[src/rtl/pkt_tx_framer.sv]
// pkt_tx_framer: transmit framer emitting header, payload and ones-complement checksum.
// Optional macro CHK_ERR_INJ_EN adds err_inj to corrupt the checksum for receiver tests.
module pkt_tx_framer #(
    parameter int          MAX_LEN  = 599,
    parameter int          IFG      = 4,
    parameter logic [15:0] HDR_DATA = 16'h55D5,
    parameter logic [15:0] HDR_CTRL = 16'h55D4
) (
    input  logic        clk_100m,
    input  logic        rst,
    input  logic        start,
    input  logic        hdr_type,
    input  logic [9:0]  len,
    output logic        busy,
    input  logic        pl_valid,
    input  logic [15:0] pl_data,
    output logic        pl_ready,
    output logic        vid_out,
    output logic [15:0] data_out,
    output logic        err_len,
    output logic        err_underrun
`ifdef CHK_ERR_INJ_EN
    ,
    input  logic        err_inj
`endif
);

    typedef enum logic [1:0] {
        IDLE,
        PAY,
        CHK,
        GAP
    } state_t;

    localparam int          GW       = (IFG > 1) ? $clog2(IFG) : 1;
    localparam logic [GW-1:0] GAP_INIT = GW'(IFG - 1);
    localparam logic [9:0]  MAX_L    = 10'(MAX_LEN);

    state_t        state_q, state_d;
    logic [9:0]    cnt_q, cnt_d;
    logic [16:0]   acc_q, acc_d;
    logic [GW-1:0] gap_q, gap_d;
    logic [15:0]   data_q, data_d;
    logic          vid_q, vid_d;
    logic          busy_q, busy_d;
    logic          el_q, el_d;
    logic          eu_q, eu_d;

    logic          len_ok;
    logic [16:0]   acc_sum;
    logic [15:0]   fold;
    logic [15:0]   chk;
    logic [15:0]   chk_tx;
    logic [15:0]   hdr_word;

`ifdef CHK_ERR_INJ_EN
    logic          inj_q, inj_d;
`endif

    // Length legality, end-around accumulation and checksum folding
    always_comb begin
        len_ok   = (len != 10'd0) && (len <= MAX_L);
        acc_sum  = {1'b0, acc_q[15:0]} + {16'd0, acc_q[16]}
                 + {1'b0, pl_data};
        fold     = acc_q[15:0] + {15'd0, acc_q[16]};
        chk      = (fold == 16'hFFFF) ? 16'hFFFF : ~fold;
        hdr_word = hdr_type ? HDR_CTRL : HDR_DATA;
`ifdef CHK_ERR_INJ_EN
        chk_tx   = inj_q ? (chk + 16'd1) : chk;
`else
        chk_tx   = chk;
`endif
    end

    // Next-state and next-output decode
    always_comb begin
        state_d = state_q;
        cnt_d   = cnt_q;
        acc_d   = acc_q;
        gap_d   = gap_q;
        data_d  = data_q;
        vid_d   = vid_q;
        busy_d  = busy_q;
        el_d    = 1'b0;
        eu_d    = 1'b0;
`ifdef CHK_ERR_INJ_EN
        inj_d   = inj_q;
`endif
        unique case (state_q)
            IDLE: begin
                vid_d  = 1'b0;
                data_d = 16'd0;
                busy_d = 1'b0;
                if (start) begin
                    if (len_ok) begin
                        data_d  = hdr_word;
                        vid_d   = 1'b1;
                        busy_d  = 1'b1;
                        cnt_d   = len;
                        acc_d   = 17'd0;
`ifdef CHK_ERR_INJ_EN
                        inj_d   = err_inj;
`endif
                        state_d = PAY;
                    end else begin
                        // a held bad start still yields isolated pulses
                        el_d = ~el_q;
                    end
                end
            end
            PAY: begin
                if (pl_valid) begin
                    data_d = pl_data;
                    acc_d  = acc_sum;
                    cnt_d  = cnt_q - 10'd1;
                    if (cnt_q == 10'd1) begin
                        state_d = CHK;
                    end
                end else begin
                    // underrun: truncate, no checksum
                    vid_d   = 1'b0;
                    data_d  = 16'd0;
                    eu_d    = 1'b1;
                    gap_d   = GAP_INIT;
                    state_d = GAP;
                end
            end
            CHK: begin
                data_d  = chk_tx;
                gap_d   = GAP_INIT;
                state_d = GAP;
            end
            GAP: begin
                vid_d  = 1'b0;
                data_d = 16'd0;
                if (gap_q == '0) begin
                    busy_d  = 1'b0;
                    state_d = IDLE;
                end else begin
                    gap_d = gap_q - GW'(1);
                end
            end
            default: begin
                state_d = IDLE;
            end
        endcase
    end

    // State and registered outputs
    always_ff @(posedge clk_100m) begin
        if (rst) begin
            state_q <= IDLE;
            cnt_q   <= 10'd0;
            acc_q   <= 17'd0;
            gap_q   <= '0;
            data_q  <= 16'd0;
            vid_q   <= 1'b0;
            busy_q  <= 1'b0;
            el_q    <= 1'b0;
            eu_q    <= 1'b0;
        end else begin
            state_q <= state_d;
            cnt_q   <= cnt_d;
            acc_q   <= acc_d;
            gap_q   <= gap_d;
            data_q  <= data_d;
            vid_q   <= vid_d;
            busy_q  <= busy_d;
            el_q    <= el_d;
            eu_q    <= eu_d;
        end
    end

`ifdef CHK_ERR_INJ_EN
    // Checksum corruption flag held for the frame
    always_ff @(posedge clk_100m) begin
        if (rst) begin
            inj_q <= 1'b0;
        end else begin
            inj_q <= inj_d;
        end
    end
`endif

    // Output drive; pl_ready is the only combinational output
    always_comb begin
        pl_ready     = (state_q == PAY);
        vid_out      = vid_q;
        data_out     = data_q;
        busy         = busy_q;
        err_len      = el_q;
        err_underrun = eu_q;
    end

endmodule

[config.mk]
export PLATFORM = ihp-sg13g2
export DESIGN_NAME = pkt_tx_framer
export DESIGN_NICKNAME = d
export VERILOG_FILES = /design/src/rtl/pkt_tx_framer.sv
export SDC_FILE = /design/constraint.sdc
export NUM_CORES = 1
export LEC_CHECK = 0
export BUFFER_PORTS_ARGS = -buffer_cell sg13g2_buf_2
export CAP_MARGIN = 5
export CORE_ASPECT_RATIO = 1.75
export CORE_MARGIN = 20
export CORE_UTILIZATION = 49
export DETAILED_ROUTE_END_ITERATION = 7
export PLACE_DENSITY_LB_ADDON = 0.3
export SYNTH_ARGS = -nofsm -noshare
export SYNTH_HDL_FRONTEND = slang
export SYNTH_SLANG_ARGS = --single-unit
[constraint.sdc]
create_clock -name clk_100m -period 3.3 [get_ports clk_100m]
set_input_delay 0.33 -clock clk_100m [delete_from_list [all_inputs] [get_ports clk_100m]]
set_output_delay 0.33 -clock clk_100m [all_outputs]
set_load 0.01 [all_outputs]
-- Yosys cells after proc, flatten, opt, wreduce, memory -nomap -nowiden
Index checks and enable logic that the tools add are counted.
- bits in registers: 51
- input bits: 31
- word-level logic and storage cells: 77
- add/subtract/negate cells: 5
- magnitude comparators: 1
- equality and inequality tests: 12
- multiplexer cells: 30
- bitwise logic cells: 5
- reductions and logical operators: 15
- operators by type and width (operator ; count):
    case mux 16 bit (4 select lines) ; 1
    2-to-1 mux 17 bit ; 3
    case mux 17 bit (2 select lines) ; 1
    2-to-1 mux 16 bit ; 2
    2-to-1 mux 10 bit ; 3
    2-to-1 mux 15 bit ; 2
    case mux 10 bit (2 select lines) ; 1
    adder 16 x 1 -> 17 bit ; 1
    adder 17 x 16 -> 17 bit ; 1
    adder 16 x 1 -> 16 bit ; 1
    == test 16 bit, second input constant ; 1
    inverter 16 bit ; 1
    2-to-1 mux 2 bit ; 7
    != test 2 bit, second input constant ; 6
    == test 10 x 1 -> 1 bit, second input constant ; 1
    less-or-equal comparator 10 bit, second input constant ; 1
    nonzero test 10 bit ; 1
    subtractor 10 x 1 -> 10 bit, second input constant ; 1
    case mux 2 bit (4 select lines) ; 1
    AND reduction 4 bit ; 2
    2-to-1 mux 1 bit ; 6
    case mux 2 bit (3 select lines) ; 1
    nonzero test 3 bit ; 2
    == test 2 bit, second input constant ; 2
    13 further kinds ; 19

-- Logic depth before layout (Yosys ltp)
Gate-level depths: netlist of the first run.
- word-level depth: 5
- gate-level depth with buffers: 12
- mapped depth without buffers: 10

-- Worst setup path before layout of the first run
No wires, ideal clock.
- kind: in2reg
- start point: input pl_data[5]
- end point: register acc_q[14]
- arrival: 1.604 ns
- data required time: 3.174 ns
- path slack: 1.570 ns
- stages: 11
- cell sequence: buf_2 -> a22oi_1 -> o21ai_1 -> a21oi_1 -> o21ai_1 -> a221oi_1 -> o21ai_1 -> a21oi_2 -> and4_1 -> nor4_2 -> a21oi_2
- word-level cells in the longest chain between the ends: 3
- ends and longest elaborated chain (what ; line ; RTL):
    start, declared ; 16 ; input logic [15:0] pl_data,
    adder 17 x 16 -> 17 bit ; 64 ; + {1'b0, pl_data};
    2-to-1 mux 17 bit ; 112 ; if (pl_valid) begin
    case mux 17 bit (2 select lines) ; 89 ; unique case (state_q)
    end signal, assigned ; 154 ; acc_q <= 17'd0;
    end signal, assigned ; 164 ; acc_q <= acc_d;
    end, declared ; 41 ; logic [16:0] acc_q, acc_d;
Every way passes these cells. The select of a mux whose other input is x is not followed.
A chain may end at the register's enable or synchronous reset.

-- Worst setup path in the final report of the first run
- start point: register acc_q[16]
- end point: register data_q[13] (netlist: data_out[13])
- word-level cells in the longest chain between the ends: 4
- ends and longest elaborated chain (what ; line ; RTL):
    adder 16 x 1 -> 16 bit * ; 65 ; fold = acc_q[15:0] + {15'd0, acc_q[16]};
    == test 16 bit / inverter 16 bit (equally long branches) ; 66 ; chk = (fold == 16'hFFFF) ? 16'hFFFF : ~fold;
    2-to-1 mux 16 bit * ; 66 ;
    case mux 16 bit (4 select lines) * ; 89 ;
    end signal, assigned ; 166 ; data_q <= data_d;
    end, declared ; 43 ; logic [15:0] data_q, data_d;
Mark *: on every way between the ends. The rest lies on a longest branch, timed or not.

==> metrics.yaml, run 1 <==
floorplanning:
  core-area_sq_um: 13400
  rows: 40
  die_h_um: 196
  die_x_um: 129
  start_util_pct: 50.9
  die-area_sq_um: 25300
  nWellTaps: 0
  pin_count: 52
logic_synthesis:
  synth-seq-area-share_pct: 36.6
  synth_comb_area_leader: "simple AND/OR/NAND/NOR gates"
  ys_ff_latch: 51
  synth_compound_area_share_pct: 21.2
  synth_area_sq_um: 6830
  muxShareOfSynthArea_pct: 0.797
  syn_avg_cell_area_sq_um: 13.8
  synthDistinctLibCells: 37
  synthSimpleGateAreaFrac_pct: 24.9
  syn_inst: 494
  ys_warn_count: 1
  synth_xor_area_share_pct: 6.38
clocking:
  postCtsSetupBuffers: 0
  htree_levels: 3
  cts.path.max_buffers: 2
  cts_buffers: 9
  cts_tree: "done"
  cts_resized: 0
  ctsRootBufferMaster: "buf_8"
  clk_pin_slew_ns: 0.03
  clock-sinks: 51
  holdBufCountCts: 0
  clkLatencyLatePin_ns: 0.18
place:
  gp_congestion: 0.517
  io_buffers: 51
  hpwl_um: 11900
drt:
  firstDrtPassIters: 4
  ant_nets: 0
  drcViolationCount: 0
  wl_per_cell_um: 25.3
  finalWirelength_um: 15000
  drt_iter0_drc: 383
  vias: 3835
  routed_via_density: 6.49
setup_path:
  crit_path_end_kind: "register"
  critPathRequiredTime_ns: 3.34
  critPathSlowestCell: "dfrbpq_1"
  cp_slowest_stage_delay_ns: 0.27
  arrival_ns: 2.22
  startpoint_type: "register"
  worstPathBufferInverterCount: 2
  critPathMostFrequentCell: "a21oi_1"
  critPathKind: "register to register"
  critical_path.top_delay_family: "simple AND/OR/NAND/NOR gates"
  crit_chain: "nand4_1 -> nor2_2 -> nand2b_1 -> nor2_1 -> xnor2_1 -> nor2b_1 -> buf_1 -> inv_1 -> a21oi_1 -> a21oi_1 -> nor3_1"
  crit_fanout: 7
timing:
  fin_worst_skew_ns: 0.00407
  drv_fanout: 0
  tightest_slew_ns: 0.347
  period_needed_ns: 2.18
  fin_tns_setup_ns: 0
  finalSetupViolations: 0
  relSlewSlack_pct: 86.2
  final_max_slew_viol_count: 0
  timing.final.crit_share_pct: 66.1
  clock.fmax_ghz: 0.459
  hold_viol_final: 0
  rsz0062_at_grt: "no"
pwr:
  leakage_uw: 0.393
  total_power_uw: 1620
  ir_worst_vdd_v: 0.00238
  power.density_nw_per_um2: 215
global_route:
  overflow: 0
  antenna_found_initial: 0
  metal4_usage_pct: 0.320
  grt_most_used_layer: "Metal2"
  grt_first_pass_wirelength_um: 23600
  metal3_usage_pct: 11.0
  grt_util_metal2_pct: 23.0
  track_usage_pct: 8.30
  grt_pass1_vias: 3557
  grt_max_degree: 9
finish:
  seqCellArea_sq_um: 2500
  nNetsFinal: 619
  layout-area-overhead-vs-synth_pct: 10.7
  antennaDiodeCount: 0
  multi_input_area_sq_um: 3640
  fill_cells: 789
  drive_gt1_share_pct: 11.5
hold_path:
  hold_path.class: "register to register"
run_status:
  status: "complete, no violations"
flow_run:
  max_cap_viol_count: 0
==> per-layer routing <==
metal	vias to the layer above	share of wire, %	wire length, um
Metal1	1897	-	-
Metal4	0	8.6	1280
Metal2	1733	54	8130
Metal3	205	37	5560
Metal5	-	0	0
==> synthesized netlist by cell type (all sizes together) <==
master	n	area, sq um
xor2	12	174
and4	4	59.9
and2	10	90.7
buf	46	528
nand2b	8	72.6
nor3	20	181
nor2	50	370
nor4	13	152
a21oi	58	537
nor2b	5	45.4
nand3	12	109
or2	5	45.4
o21ai	52	472
a22oi	23	250
nand2	39	290
tiehi	1	7.26
xnor2	18	261
a21o	9	114
or4	4	58.1
inv	26	142
dlygate4sd2	1	14.5
a221oi	5	72.6
nand3b	4	50.8
dfrbpq	51	2500
or3	3	38.1
and3	4	50.8
nand4	8	87.1
mux2	3	54.4
==> path summary, 6_finish.rpt <==
check	startpoint	end	slack (ns)	cells after the start
setup / recovery	acc_q[16]$_SDFFE_PP0P_	data_out[13]$_SDFF_PP0_	1.12	11
hold / removal	err_len$_SDFF_PP0_	err_len$_SDFF_PP0_	0.28	1
setup reg to reg	acc_q[16]$_SDFFE_PP0P_	data_out[13]$_SDFF_PP0_	1.12	11
hold reg to reg	err_len$_SDFF_PP0_	err_len$_SDFF_PP0_	0.28	1
==> through the flow <==
step / area, sq um / setup WS, ns / std cells / util [%] / hold slack, ns
after CTS: 7560 / 1.15 / 591 / 56.3 / 0.279
after detailed placement: 7320 / 1.14 / 577 / 54.5 / 0.270
final: 7560 / 1.12 / 591 / 56.3 / 0.277
after global placement: 7320 / 1.24 / 577 / 54.5 / 0.253
after floorplan: 7190 / 1.57 / 544 / - / 0.270
after global routing: 7560 / 0.928 / 591 / 56.3 / 0.300
==> layout make-up <==
| class | instances | area share [%] |
|---|---|---|
| timing repair buffer | 80 | 8.90 |
| clock buffer | 9 | 2.81 |
| multi-input combinational | 369 | 48.1 |
| clock inverter | 5 | 0.360 |
| sequential | 51 | 33.0 |
| inverter | 26 | 1.87 |
| tie | 51 | 4.90 |
==> sequential cells by signal, indices dropped and copies added, names as in the netlist <==
register and cells:
state_q 2, vid_out 1, gap_q 2, acc_q 17, data_out 16, busy 1, err_len 1, cnt_q 10
err_underrun 1
==> where the power goes <==
group / internal, uW / switching [uW] / total, uW
Combinational: 116 / 199 / 316
Clock: 205 / 160 / 366
Sequential: 914 / 28.9 / 943
==> worst register-to-register path: cells and delay by family (launching register included) <==
kind	cells	stage delay [ns]
buffers and inverters	2	0.40
and+or+nand+nor	6	1.08
DFF	1	0.27
xor gates and xnor gates	1	0.12
AOI/OAI and AO/OA	2	0.17
==> logic make-up (layout without fill, tap and decap cells) <==
| family | count (synthesis) | in the layout |
|---|---|---|
| DFF | 51 | 51 |
| and+or+nand+nor | 189 | 189 |
| xor gates and xnor gates | 30 | 30 |
| buffers and inverters | 73 | 120 |
| muxes | 3 | 3 |
| other | 1 | 51 |
| AOI/OAI and AO/OA | 147 | 147 |
==> cell usage in the layout (no fill, tap or decap), types with 5 or more instances in the layout <==
master,count
a21oi_1,56
o21ai_1,52
dfrbpq_1,51
tiehi,51
buf_2,51
nor2_1,48
nand2_1,37
inv_1,31
buf_1,29
a22oi_1,23
nor3_1,20
xnor2_1,18
nor4_1,12
xor2_1,12
nand3_1,12
and2_1,10
a21o_1,9
buf_8,9
nand2b_1,8
nand4_1,8
nor2b_1,5
a221oi_1,5
or2_1,5
Note: power is estimated with default switching activity, not from simulation.
==> run 2, diff against run 1 <==
==> constraint.sdc (replaced) <==
create_clock -name clk_100m -period 2.25 [get_ports clk_100m]
set_input_delay 0.225 -clock clk_100m [delete_from_list [all_inputs] [get_ports clk_100m]]
set_output_delay 0.225 -clock clk_100m [all_outputs]
set_load 0.01 [all_outputs]
==> run 2 against run 1 <==
Compared with the run above: power grew 47%; combinational power grew 47%; flip-flop and latch count is the same; core utilization grew 0.12 points; clock-buffer cell count is the same; fmax grew 9.7%; register-to-register slack lost 0.86 ns; highest routed layer unchanged.
==> metrics.yaml, run 2 (same netlist as run 1, synthesis figures left out) <==
drt:
  firstDrtPassIters: 4
  drcViolationCount: 0
  ant_nets: 0
  drt_iter0_drc: 299
  routed_via_density: 6.25
  vias: 3709
  wl_per_cell_um: 24.4
  finalWirelength_um: 14500
finish:
  drive_gt1_share_pct: 11.6
  final_cell_mix: "a21oi_1, o21ai_1, buf_2"
  antennaDiodeCount: 0
  regMostFlops: "acc_q"
  nNetsFinal: 621
  fin_util_pct: 56.4
  layout-area-overhead-vs-synth_pct: 11.0
  largest_reg_flops: 17
  final_common_cell: "a21oi_1"
setup_path:
  arrival_ns: 2.05
  critPathRequiredTime_ns: 2.31
  critPathSlowestCell: "o21ai_1"
  reg2reg_slack_ns: 0.26
  crit_path_end_kind: "register"
  cp_slowest_stage_delay_ns: 0.30
  startpoint_type: "register"
  critPathKind: "register to register"
  crit_chain: "nand2_1 -> nand2_2 -> a22oi_1 -> o21ai_1 -> a221oi_1 -> o21ai_1 -> a21oi_2 -> nor4_1 -> nor4_2 -> a21oi_2"
  crit_fanout: 7
floorplanning:
  die-area_sq_um: 25300
  start_util_pct: 50.9
  die_h_um: 196
  die_x_um: 129
  nWellTaps: 0
  rows: 40
  pin_count: 52
  core-area_sq_um: 13400
run_status:
  status: "complete, no violations"
global_route:
  metal3_usage_pct: 10.5
  grt_max_degree: 9
  track_usage_pct: 7.96
  antenna_found_initial: 0
  grt_util_metal2_pct: 22.1
  grt_most_used_layer: "Metal2"
  grt_pass1_vias: 3407
  grt_first_pass_wirelength_um: 22500
  metal4_usage_pct: 0.356
  overflow: 0
clocking:
  clkLatencyLatePin_ns: 0.18
  clock-sinks: 51
  ctsRootBufferMaster: "buf_8"
  postCtsSetupBuffers: 0
  cts_resized: 0
  holdBufCountCts: 0
  cts_tree: "done"
  clk_pin_slew_ns: 0.03
  cts_buffers: 9
  htree_levels: 3
  cts.path.max_buffers: 2
flow_run:
  max_cap_viol_count: 0
pwr:
  power.density_nw_per_um2: 314
  ir_worst_vdd_v: 0.00465
  leakage_uw: 0.390
timing:
  rsz0062_at_grt: "no"
  fin_worst_skew_ns: 0.00510
  tightest_slew_ns: 0.489
  timing.final.crit_share_pct: 88.3
  period_needed_ns: 1.99
  finalSetupViolations: 0
  relSlewSlack_pct: 80.5
  drv_fanout: 0
  final_max_slew_viol_count: 0
  fin_tns_setup_ns: 0
  clock.fmax_ghz: 0.503
  hold_viol_final: 0
place:
  io_buffers: 51
  hpwl_um: 11600
  gp_congestion: 0.521
hold_path:
  hold_path.class: "input pin to register"
run 2: changes by cell type in the layout (fill, tap and decap cells not counted):
cell and change:
buf_1 +1, buf_2 +1
run 2: final timing paths:
kind,depth (start not counted),startpoint,to
worst max register to register,10,acc_q[16]$_SDFFE_PP0P_,acc_q[14]$_SDFFE_PP0P_
worst min-delay path,3,start,err_len$_SDFF_PP0_
worst max-delay path,10,acc_q[16]$_SDFFE_PP0P_,acc_q[14]$_SDFFE_PP0P_
worst min register to register,1,err_len$_SDFF_PP0_,err_len$_SDFF_PP0_
run 2: layer usage:
metal	vias to the layer above	routed length [um]
Metal1	1902	-
Metal2	1637	8200
Metal3	170	5330
Metal4	0	966
Metal5	-	0
run 2: report_power, final:
part | switching, uW | total [uW] | internal (uW)
Sequential | 41.3 | 1380 | 1340
Combinational | 289 | 463 | 174
Clock | 234 | 535 | 301
Total | 565 | 2380 | 1820
run 2: worst max-delay path, delay by kind of cell (launching register included):
| family | cells | cell delay (ns) |
|---|---|---|
| simple gates | 4 | 0.53 |
| compound gates | 6 | 1.08 |
| flops | 1 | 0.25 |
run 2: through the flow:
step                      hold slack [ns]  total power, uW  std cells  setup WS (ns)  cell area [sq um]
final                               0.213             2380        593          0.263               7580
after global placement              0.253             1840        579          0.345               7340
after floorplan                     0.270             1720        544          0.586               7190
after CTS                           0.202             2390        593          0.293               7580
after detailed placement            0.258             1850        579          0.289               7340
after global routing                0.205             2490        593         0.0501               7580
run 2: layout make-up:
type / count / area, sq um
Clock buffer: 9 / 212
Clock inverter: 5 / 27.2
Fill cell: 806 / 5850
Inverter: 26 / 142
Multi-Input combinational cell: 369 / 3640
Sequential cell: 51 / 2500
Tie cell: 51 / 370
Timing Repair Buffer: 82 / 689
==> run 3, diff against run 2 <==
--- a/config.mk
+++ b/config.mk
@@ -7,9 +7,11 @@
 export LEC_CHECK = 0
 export BUFFER_PORTS_ARGS = -buffer_cell sg13g2_buf_2
 export CAP_MARGIN = 5
+export CELL_PAD_IN_SITES_DETAIL_PLACEMENT = 0
+export CELL_PAD_IN_SITES_GLOBAL_PLACEMENT = 1
 export CORE_ASPECT_RATIO = 1.75
 export CORE_MARGIN = 20
-export CORE_UTILIZATION = 49
+export CORE_UTILIZATION = 46
 export DETAILED_ROUTE_END_ITERATION = 7
 export PLACE_DENSITY_LB_ADDON = 0.3
 export SYNTH_ARGS = -nofsm -noshare
==> run 3 against run 2 <==
Compared with the run above: combinational power rose by 1%; sequential power barely moved; clock-buffer cell count did not move; global-route usage rose by 0.080 points; routed wire length rose by 4.3%; largest cell class unchanged.
==> metrics.yaml, run 3 (same netlist as run 1, synthesis figures left out) <==
clocking:
  cts.path.max_buffers: 2
  cts_buffers: 9
  ctsRootBufferMaster: "buf_8"
  cts_tree: "done"
  cts_resized: 0
  clk_pin_slew_ns: 0.03
  clkLatencyLatePin_ns: 0.18
  clock-sinks: 51
  postCtsSetupBuffers: 0
  holdBufCountCts: 0
  htree_levels: 3
place:
  io_buffers: 51
  gp_congestion: 0.526
  hpwl_um: 12000
  place_inst: 580
timing:
  drv_fanout: 0
  final_max_slew_viol_count: 0
  relSlewSlack_pct: 85.7
  fin_worst_skew_ns: 0.00387
  fin_tns_setup_ns: 0
  finalSetupViolations: 0
  timing.final.crit_share_pct: 87.4
  clock.fmax_ghz: 0.509
  hold_viol_final: 0
  period_needed_ns: 1.97
  tightest_slew_ns: 0.359
  rsz0062_at_grt: "no"
drt:
  highest_layer: "Metal5"
  drcViolationCount: 0
  routed_via_density: 6.30
  ant_nets: 0
  wl_metal2_um: 8620
  drt_iter0_drc: 259
  firstDrtPassIters: 5
  wl_metal4_um: 703
  wl_metal3_um: 5790
  vias: 3742
  finalWirelength_um: 15100
  wl_per_cell_um: 25.5
finish:
  antennaDiodeCount: 0
  layout-area-overhead-vs-synth_pct: 11.1
  largest_reg_flops: 17
  final_cell_mix: "a21oi_1, o21ai_1, buf_2"
  drive_gt1_share_pct: 11.6
  nNetsFinal: 622
  final_common_cell: "a21oi_1"
  stdcell_count: 594
  regMostFlops: "acc_q"
hold_path:
  hold_path.class: "input pin to register"
setup_path:
  worstPathBufferInverterCount: 1
  cp_slowest_stage_delay_ns: 0.27
  crit_path_end_kind: "register"
  crit_fanout: 8
  critPathKind: "register to register"
  startpoint_type: "register"
  arrival_ns: 2.02
  critical_path.top_delay_family: "simple AND/OR/NAND/NOR gates"
  crit_chain: "nand4_1 -> nor2_2 -> nand2b_1 -> nor2_1 -> xnor2_1 -> nor2b_1 -> inv_1 -> a21oi_1 -> a22oi_1 -> nor2_1"
  critPathRequiredTime_ns: 2.30
  critPathSlowestCell: "dfrbpq_1"
  critPathMostFrequentCell: "nor2_1"
pwr:
  ir_worst_vdd_v: 0.00345
  p_sw_share_pct: 24.0
  p_switching_uw: 575
  clkPwrFrac_pct: 22.6
  power.density_nw_per_um2: 315
  pwr-share-seq_pct: 57.8
  p_comb_share_pct: 19.6
  leakage_uw: 0.434
  p_int_uw: 1820
global_route:
  antenna_found_initial: 0
  track_usage_pct: 8.04
  grt_first_pass_wirelength_um: 23600
  overflow: 0
  grt_max_degree: 9
  grt_pass1_vias: 3463
floorplanning:
  nWellTaps: 0
  start_util_pct: 48.1
  die_x_um: 132
  die_h_um: 201
  core-area_sq_um: 14200
  pin_count: 52
  die-area_sq_um: 26600
  rows: 41
run_status:
  status: "complete, no violations"
flow_run:
  max_cap_viol_count: 0
==> run 3: cell types whose count changed in the layout (fill, tap and decap cells not counted) <==
cell   before  now
buf_1      30   31
==> run 3: final cells by class <==
cell class              instances  area, sq um
clock buffers                   9          212
clock inverters                 5         27.2
fillers                       872         6620
inverters                      26          142
multi-input cells             369         3640
flip-flops and latches         51         2500
tie cells                      51          370
repair buffers                 83          697
==> run 3: final timing paths <==
kind                                       startpoint                 endpoint  slack [ns]  depth (start not counted)
worst max-delay path            acc_q[2]$_SDFFE_PP0P_  data_out[11]$_SDFF_PP0_        0.28                         10
worst min-delay path                            start       err_len$_SDFF_PP0_        0.22                          3
worst max register to register  acc_q[2]$_SDFFE_PP0P_  data_out[11]$_SDFF_PP0_        0.28                         10
worst min register to register     err_len$_SDFF_PP0_       err_len$_SDFF_PP0_        0.27                          1
==> run 3: per-stage QoR <==
step	total power (uW)	hold WS, ns	instance area [sq um]	util, %	setup WS (ns)
6_report	2390	0.219	7580	53.4	0.284
5_1_grt	2500	0.210	7580	53.4	0.114
2_1_floorplan	1720	0.270	7190	-	0.586
3_5_place_dp	1860	0.256	7340	51.7	0.312
3_3_place_gp	1850	0.254	7340	51.7	0.345
4_1_cts	2400	0.200	7580	53.4	0.298
==> run 3: metal layers <==
| metal | vias to the layer above | global-route usage (%) |
|---|---|---|
| Metal1 | 1906 | - |
| Metal2 | 1687 | 23.5 |
| Metal3 | 143 | 10.5 |
| Metal4 | 6 | 0 |
| Metal5 | - | 0 |
==> run 3: power by group through the flow <==
stage | registers (uW) | logic (uW) | clock network (uW)
2_1_floorplan | 1380 | 337 | 0
3_3_place_gp | 1390 | 457 | 0
3_5_place_dp | 1390 | 465 | 0
4_1_cts | 1380 | 468 | 553
5_1_grt | 1390 | 523 | 586
6_report | 1380 | 469 | 540
==> run 3: worst min-delay path: cells and delay by family <==
kind / cells / cell delay, ns
and+or+nand+nor: 2 / 0.08
buffers and inverters: 1 / 0.07
